===== config.mk =====
export PLATFORM = ihp-sg13g2
export DESIGN_NAME = gcd_req_sequencer
export DESIGN_NICKNAME = d
export VERILOG_FILES = /design/src/rtl/gcd_pkg.sv /design/src/rtl/gcd_req_fifo.sv /design/src/rtl/gcd_req_sequencer.sv
export SDC_FILE = /design/constraint.sdc
export NUM_CORES = 1
export LEC_CHECK = 0
export BUFFER_PORTS_ARGS = -buffer_cell sg13g2_buf_2
export CAP_MARGIN = 20
export CORE_ASPECT_RATIO = 0.75
export CORE_MARGIN = 20
export CORE_UTILIZATION = 35
export CTS_CLUSTER_SIZE = 7
export DETAILED_ROUTE_END_ITERATION = 8
export GPL_ROUTABILITY_DRIVEN = 0
export PLACE_DENSITY = 0.61
export SYNTH_ARGS = -nofsm -noshare
export SYNTH_HDL_FRONTEND = slang
export SYNTH_SLANG_ARGS = --single-unit
export TNS_END_PERCENT = 30

===== constraint.sdc =====
create_clock -name clk -period 2.7 [get_ports clk]
set_clock_uncertainty 0.2 [all_clocks]
set_input_delay 0.54 -clock clk [delete_from_list [all_inputs] [get_ports clk]]
set_output_delay 0.54 -clock clk [all_outputs]
set_load 0.03 [all_outputs]

===== src/rtl/gcd_pkg.sv =====
// Shared types for the GCD request front-end.
package gcd_pkg;

  // Request sequencer FSM states.
  typedef enum logic [1:0] {
    RQ_IDLE  = 2'd0,
    RQ_ISSUE = 2'd1,
    RQ_WAIT  = 2'd2,
    RQ_RESP  = 2'd3
  } req_state_t;

endpackage


===== src/rtl/gcd_req_fifo.sv =====
// Synchronous request FIFO. Read data comes straight out of the storage
// flops at the read pointer, so a word written this cycle is only visible
// from the next cycle on (no write-to-read bypass).
module gcd_req_fifo #(
  parameter int WIDTH = 36,
  parameter int DEPTH = 4
) (
  input  logic             clk,
  input  logic             resetn,
  input  logic             push_i,
  input  logic [WIDTH-1:0] wr_data_i,
  input  logic             pop_i,
  output logic [WIDTH-1:0] rd_data_o,
  output logic             full_o,
  output logic             empty_o
);
  localparam int AW = (DEPTH > 1) ? $clog2(DEPTH) : 1;

  logic [WIDTH-1:0] mem_q [DEPTH];
  logic [AW-1:0]    wr_ptr_q, rd_ptr_q;
  logic [AW:0]      count_q;
  logic             do_push, do_pop;

  assign do_push   = push_i && !full_o;
  assign do_pop    = pop_i && !empty_o;
  assign full_o    = (count_q == (AW+1)'(DEPTH));
  assign empty_o   = (count_q == '0);
  assign rd_data_o = mem_q[rd_ptr_q];

  // Storage array; contents are don't-care until written, so no reset.
  always_ff @(posedge clk) begin
    if (do_push) begin
      mem_q[wr_ptr_q] <= wr_data_i;
    end
  end

  // Pointers wrap naturally since DEPTH is a power of two.
  always_ff @(posedge clk) begin
    if (!resetn) begin
      wr_ptr_q <= '0;
      rd_ptr_q <= '0;
      count_q  <= '0;
    end else begin
      if (do_push) wr_ptr_q <= wr_ptr_q + AW'(1);
      if (do_pop)  rd_ptr_q <= rd_ptr_q + AW'(1);
      count_q <= count_q + (AW+1)'(do_push) - (AW+1)'(do_pop);
    end
  end

endmodule


===== src/rtl/gcd_req_sequencer.sv =====
// Front-end for the GCD core: queues tagged operand pairs, issues them to
// the core one at a time, bounds each core operation with a watchdog and
// returns {gcd, tag, err} in request order. Zero operands never reach the core.
module gcd_req_sequencer
  import gcd_pkg::*;
#(
  parameter int XLEN    = 16,
  parameter int DEPTH   = 4,
  parameter int TAGW    = 4,
  parameter int TIMEOUT = 64
) (
  input  logic            clk,
  input  logic            resetn,
  input  logic            req_valid_i,
  output logic            req_ready_o,
  input  logic [XLEN-1:0] req_a_i,
  input  logic [XLEN-1:0] req_b_i,
  input  logic [TAGW-1:0] req_tag_i,
  output logic            rsp_valid_o,
  input  logic            rsp_ready_i,
  output logic [XLEN-1:0] rsp_gcd_o,
  output logic [TAGW-1:0] rsp_tag_o,
  output logic            rsp_err_o,
  output logic            core_ld_o,
  output logic [XLEN-1:0] core_a_o,
  output logic [XLEN-1:0] core_b_o,
  input  logic            core_done_i,
  input  logic [XLEN-1:0] core_gcd_i,
  output logic            busy_o
);
  localparam int FW  = 2*XLEN + TAGW;
  localparam int WDW = $clog2(TIMEOUT);
  localparam logic [WDW-1:0] WD_LAST = WDW'(TIMEOUT - 1);

  req_state_t      state_q, state_d;
  logic            fifo_full, fifo_empty, pop;
  logic [FW-1:0]   fifo_rd_data;
  logic [XLEN-1:0] head_a, head_b;
  logic [TAGW-1:0] head_tag;
  logic            head_zero;
  logic [XLEN-1:0] a_q, b_q, gcd_q;
  logic [TAGW-1:0] tag_q;
  logic            err_q;
  logic [WDW-1:0]  wd_q, wd_inc;
  logic            done_ok, wd_expired;

  assign {head_a, head_b, head_tag} = fifo_rd_data;
  assign head_zero  = (head_a == '0) || (head_b == '0);
  assign pop        = (state_q == RQ_IDLE) && !fifo_empty;
  assign wd_inc     = wd_q + WDW'(1);
  // wd_q is zero only in the first WAIT cycle, where a done left over from
  // the previous operation may still be showing.
  assign done_ok    = core_done_i && (wd_q != '0);
  assign wd_expired = (wd_inc == WD_LAST);

  gcd_req_fifo #(
    .WIDTH (FW),
    .DEPTH (DEPTH)
  ) u_fifo (
    .clk       (clk),
    .resetn    (resetn),
    .push_i    (req_valid_i),
    .wr_data_i ({req_a_i, req_b_i, req_tag_i}),
    .pop_i     (pop),
    .rd_data_o (fifo_rd_data),
    .full_o    (fifo_full),
    .empty_o   (fifo_empty)
  );

  // Next-state selection; done takes priority over the watchdog.
  always_comb begin
    state_d = state_q;
    unique case (state_q)
      RQ_IDLE:  if (pop) state_d = head_zero ? RQ_RESP : RQ_ISSUE;
      RQ_ISSUE: state_d = RQ_WAIT;
      RQ_WAIT:  if (done_ok || wd_expired) state_d = RQ_RESP;
      RQ_RESP:  if (rsp_ready_i) state_d = RQ_IDLE;
      default:  state_d = RQ_IDLE;
    endcase
  end

  // State register.
  always_ff @(posedge clk) begin
    if (!resetn) state_q <= RQ_IDLE;
    else         state_q <= state_d;
  end

  // Operand/tag capture, watchdog and response registers. core_gcd_i is
  // only looked at when a qualified done is present, so a floating bus
  // never reaches the response.
  always_ff @(posedge clk) begin
    if (!resetn) begin
      a_q   <= '0;
      b_q   <= '0;
      tag_q <= '0;
      gcd_q <= '0;
      err_q <= 1'b0;
      wd_q  <= '0;
    end else begin
      if (pop) begin
        a_q   <= head_a;
        b_q   <= head_b;
        tag_q <= head_tag;
        if (head_zero) begin
          gcd_q <= head_a | head_b;
          err_q <= 1'b0;
        end
      end
      if (state_q == RQ_ISSUE) wd_q <= '0;
      if (state_q == RQ_WAIT) begin
        wd_q <= wd_inc;
        if (done_ok) begin
          gcd_q <= core_gcd_i;
          err_q <= 1'b0;
        end else if (wd_expired) begin
          gcd_q <= '0;
          err_q <= 1'b1;
        end
      end
    end
  end

  assign req_ready_o = !fifo_full;
  assign rsp_valid_o = (state_q == RQ_RESP);
  assign rsp_gcd_o   = gcd_q;
  assign rsp_tag_o   = tag_q;
  assign rsp_err_o   = err_q;
  assign core_ld_o   = (state_q == RQ_ISSUE);
  assign core_a_o    = a_q;
  assign core_b_o    = b_q;
  assign busy_o      = (state_q != RQ_IDLE) || !fifo_empty;

endmodule


=== Word level (Yosys, flattened, before mapping) ===
Memory sizes are Yosys's and may differ from the RTL's. A register that Yosys moved wholly into a read port is not among the register bits.
Cells that the tools add are included.

* Flip-flop bits (word level): 68
* Bits in writable memories: 144
* Input bits: 57
* Memories kept: 1

{| class="wikitable"
|+ Memories
! memory !! depth !! bits a word !! read ports !! clocked after memory_dff !! write ports !! RTL line !! text
|-
| u_fifo.mem_q || 4 || 36 || 1 || 1 || 1 || gcd_req_fifo.sv:19 || <nowiki>logic [WIDTH-1:0] mem_q [DEPTH];</nowiki>
|}

* Add/subtract/negate cells: 5
* Equality and inequality tests: 8
* Muxes and demuxes: 21
* Bitwise gates (word level): 1
* Reductions and logical operators: 17

{| class="wikitable"
|+ Operator list
! kind !! number
|-
| 16-bit 2-to-1 mux || 5
|-
| 16-bit zero test || 2
|-
| 16-bit bitwise OR || 1
|-
| 2-bit 2-to-1 mux || 6
|-
| 6-bit 2-to-1 mux || 2
|-
| 2-bit one-hot mux with 4 select lines || 1
|-
| 1-bit 2-to-1 mux || 7
|-
| 6-bit by 1-bit adder with 6-bit output, second input constant || 1
|-
| 6-bit equality test, second input constant || 1
|-
| 6-bit nonzero test || 1
|-
| 2-bit by 1-bit adder with 2-bit output, second input constant || 2
|-
| 2-bit equality test, second input constant || 2
|-
| 1-bit logical AND || 4
|-
| 2-bit by 1-bit inequality test with 1-bit output, second input constant || 2
|-
| 2-bit nonzero test || 2
|-
| 3-bit by 1-bit adder with 3-bit output || 1
|-
| 3-bit equality test, second input constant || 1
|-
| 3-bit zero test || 1
|-
| 1-bit logical OR || 3
|-
| 3-bit AND reduction || 1
|-
| 3-bit by 1-bit subtractor with 3-bit output || 1
|-
| 2-bit by 1-bit equality test with 1-bit output, second input constant || 1
|-
| 1-bit zero test || 2
|-
| 2-bit zero test || 1
|-
| 2-bit inequality test, second input constant || 1
|}

=== Logic depth before layout (Yosys ltp) ===
* Depth after elaboration: 7
* Gate-level depth with buffers: 11
* Gate-level depth less buffers: 6

=== Cells and area by module ===
From an unflattened synthesis, not the netlist that was laid out.

* Cell total of the unflattened synthesis: 754
* Area total of the unflattened synthesis: 18138.6 µm²

{| class="wikitable"
|+ Modules (own cells, without submodules)
! module !! times used !! cells each !! area an instance (µm²)
|-
| gcd_req_fifo || 1 || 410 || 12604.6
|-
| gcd_req_sequencer || 1 || 344 || 5533.9
|}

=== Worst setup path after synthesis ===
OpenSTA, ideal clock, no wires.

* Path kind: reg-to-reg
* Start: register (tool-made name)
* End: register gcd_q[10], in the netlist rsp_gcd_o[10]
* Library setup time: 0.122 ns
* Arrival time: 1.418 ns
* Required time: 2.378 ns
* Setup slack: 0.960 ns
* Cell stages (with the launch flop): 12
* Buffers on the path: 5
* Cells stage by stage: dfrbpq_1 -> buf_16 -> buf_16 -> mux4_1 -> nor4_2 -> nand4_1 -> a21oi_2 -> buf_8 -> nand3b_1 -> buf_8 -> buf_16 -> o21ai_1

{| class="wikitable"
|+ RTL lines
! what !! RTL line !! text
|-
| to (signal assigned) || gcd_req_sequencer.sv:105 || <nowiki>gcd_q <= head_a | head_b;</nowiki>
|-
| to (signal assigned) || gcd_req_sequencer.sv:113 || <nowiki>gcd_q <= core_gcd_i;</nowiki>
|-
| to (decl) || gcd_req_sequencer.sv:41 || <nowiki>logic [XLEN-1:0] a_q, b_q, gcd_q;</nowiki>
|}

==> run_results.csv <==
group,metric,value,unit
outcome,status,"finished, final reports clean",
floorplan,taps,0,
cts,holdBufCountCts,0,
yosys,synth_sequential_area_ratio,59.06,%
yosys,synth.yosys.warnings,1,
cells_and_area,finish.net_count,1188,
pwr,seqPwrFrac,53.6,%
place,placed_cell_area,20190,um^2
timing,setup-violations-final,0,
timing,report.final.slew_viol_count,0,
cts,htree_num_levels,3,
timing,worst_slew_pin_slew,0.3906,ns
global_route,number_of_antenna_violations_at_the_first_check_in_global_routing,0,
cells_and_area,diodes,0,
cts,clock_tree.buffer_depth,3,
routing,drt_iter0_drc,196,
routing,via_per_inst,5.591,
routing,metal3_wirelength,19800,um
cells_and_area,most-common-layout-cells,"sg13g2_dfrbpq_1, sg13g2_tiehi, sg13g2_mux2_1",
cts,tritoncts.num_buffers,40,
floorplan,die-area,70520,um^2
cts,cts.clk_slew.worst_paths,0.02,ns
pwr,comb_power_share,17.7,%
cts,post_cts_resized,0,
routing,dr.pass1.iters,4,
yosys,flip_flop_and_latch_count_after_synthesis,214,
yosys,avgSynthCellArea,23.73,um^2
cells_and_area,area_delta_synth_final,23.26,%
pwr,swShare,21.35,%
setup_path,setup.worst_path.class,"reg2reg",
floorplan,placementRows,50,
cts,cts_tree,"built",
timing,timing.setup.tns,0,ns
place,place_worst_setup_slack,0.3661,ns
floorplan,die_w,300.0,um
hold_path,timing.hold.worst.start,"core_b_o[13]",
hold_path,hold_path_end,"core_b_o[13]",
cts,clock-sinks,214,
hold_path,whs_path_depth,2,
global_route,first_global_vias,7081,
floorplan,floorplan.io_pins,114,
routing,wl_metal2,15680,um
floorplan,core-area,49080,um^2
cells_and_area,drive_gt1_share,15.56,%
floorplan,floorplan.initialDensity,36.17,%
pwr,netSwitchingPower,2.203,mW
cts,root_buffer,"sg13g2_buf_8",
pwr,cellInternalPower,8.112,mW
timing,timing.max_slew.rel_slack,84.42,%
setup_path,worst-r2r-setup-slack,0.39,ns
place,dp_hpwl,28920,um
yosys,synth_cells,748,
setup_path,critical_path_peak_fanout,8,
global_route,grt_pass1_wl,52650,um
pwr,clock_network_power_share,28.7,%
timing,timing_hold_violations_final,0,
hold_path,min-delay-path-class,"reg2reg",
setup_path,reg2reg_to,"rsp_gcd_o[9]",
yosys,mappedNetlistArea,17750,um^2
setup_path,worst_r2r_path_depth,8,
pwr,power.density_cell_area,471.5,nW/um^2
setup_path,cp_data_required_time,2.67,ns
cells_and_area,finalNonFillerCells,1131,
pwr,vdd_drop_max,12.14,mV
pwr,total_power,10.32,mW
cells_and_area,post_route_cell_area,21880,um^2
routing,wl_metal4,373,um
setup_path,timing.critical_path.to_type,"flip-flop",
routing,route.detailed.wl_per_inst,31.71,um
routing,drc,0,
timing,layout_worst_path_cycle_share,85.43,%
timing,drv_fanout,0,
timing,max_freq,433.6,MHz
setup_path,critical_path_arrival,2.27,ns
global_route,globalRouteTotalUtil,6.651,%
global_route,pin_count_of_the_biggest_net_entering_global_routing,9,
place,buffer_ports.inserted,113,
routing,antenna_violating_nets_post_route,0,
cts,post-cts-setup-buffer-count,0,
place,place.detailed.instances,1089,
pwr,leakage,1841,nW
timing,final.min_clock_period,2.307,ns
timing,rsz_0062_raised_after_global_routing,"false",
setup_path,worst_setup_path_start_kind,"flip-flop",
routing,postRouteWirelength,35870,um
timing,setup_slack,0.3935,ns
cts,clock_latency,0.30,ns
flow_run,max_cap_viol_count,0,
global_route,gr_overflow_total,0,
floorplan,fp.dieH,235.0,um
yosys,synth_cell_type_count,34,
routing,route.vias.total,6323,
worst max path at each step:
stage	from	end	slack, ns	cells after the start
2_1_floorplan	flip-flop	rsp_gcd_o[10]	0.96	11
3_3_place_gp	flip-flop	rsp_gcd_o[12]	0.48	8
3_5_place_dp	flip-flop	rsp_gcd_o[9]	0.37	8
4_1_cts	flip-flop	rsp_gcd_o[9]	0.37	8
5_1_grt	flip-flop	rsp_gcd_o[5]	0.24	8
6_report	flip-flop	rsp_gcd_o[9]	0.39	8
layout make-up:
class	count	area, um^2
clock buffer	42	1687
fill	2818	27200
inverter	36	196.0
multi-input combinational	442	6390
sequential	214	10480
tie	214	1553
timing repair buffer	183	1569
stage by stage:
stage	utilization, %	hold slack (ns)
floorplan	-	0.09677
global placement	41.14	0.08771
detailed placement	41.14	0.09001
CTS	44.58	0.09818
global route	44.58	0.1103
finish	44.58	0.09270
flip-flops by register name, indices dropped and copies added, names as in the netlist, named ones only:
| signal | cells |
|---|---|
| wd_q | 6 |
| u_fifo.rd_ptr_q | 2 |
| core_b_o | 16 |
| rsp_err_o | 1 |
| core_a_o | 16 |
| rsp_tag_o | 4 |
| u_fifo.mem_q | 144 |
| u_fifo.wr_ptr_q | 2 |
| rsp_gcd_o | 16 |
| state_q | 2 |
| u_fifo.count_q | 3 |
worst max-delay path, stage by stage (launching register included):
cell             delay, ns
sg13g2_dfrbpq_1       0.33
sg13g2_buf_1          0.29
sg13g2_mux4_1         0.35
sg13g2_nor4_2         0.17
sg13g2_nand4_1        0.22
sg13g2_a21oi_2        0.16
sg13g2_nand3b_1       0.14
sg13g2_buf_1          0.21
sg13g2_o21ai_1        0.09
synthesized netlist by cell type (all sizes together):
library cell  number  area, um^2
nor2              15       108.9
inv               36       196.0
and2               3       27.22
a21o               1       12.70
dfrbpq           214       10480
mux4              36        1372
nand4              4       43.55
and4               1       14.52
a221oi             1       14.52
xnor2              2       29.03
xor2               2       29.03
a22oi             20       217.0
nor2b              5       45.36
a21oi             48       440.9
and3               2       25.40
nor4              10       196.0
nand2             84       609.6
tiehi              1       7.258
o21ai             37       335.7
nor3               4       36.29
nand2b             8       72.58
buf               55       673.1
nand3b             2       25.40
or3                1       12.70
or2                6       54.43
nand3              6       54.43
mux2             144        2613
metal layers:
layer   track usage [%]  part of all wire (%)  vias to the layer above
Metal1                -                     -                     3405
Metal2            13.25                    44                     2867
Metal3            13.26                    55                       49
Metal4                0                   1.0                        2
Metal5                0                 0.020                        -
power groups by stage:
stage               registers, mW  logic (mW)  clock network [mW]
CTS                          5.54        1.83                2.99
global route                 5.60        1.97                3.11
floorplan                    5.51        1.35                   0
detailed placement           5.57        1.83                   0
global placement             5.59        1.80                   0
finish                       5.53        1.83                2.96
kinds of logic after synthesis:
family / Yosys count / share of synthesized area, %
flops: 214 / 59.06
mux: 180 / 22.45
simple gates: 151 / 7.472
compound gates: 107 / 5.751
buf+inv: 91 / 4.896
xor+xnor: 4 / 0.3271
other cells: 1 / 0.04089
(Power assumes the default switching activity.)
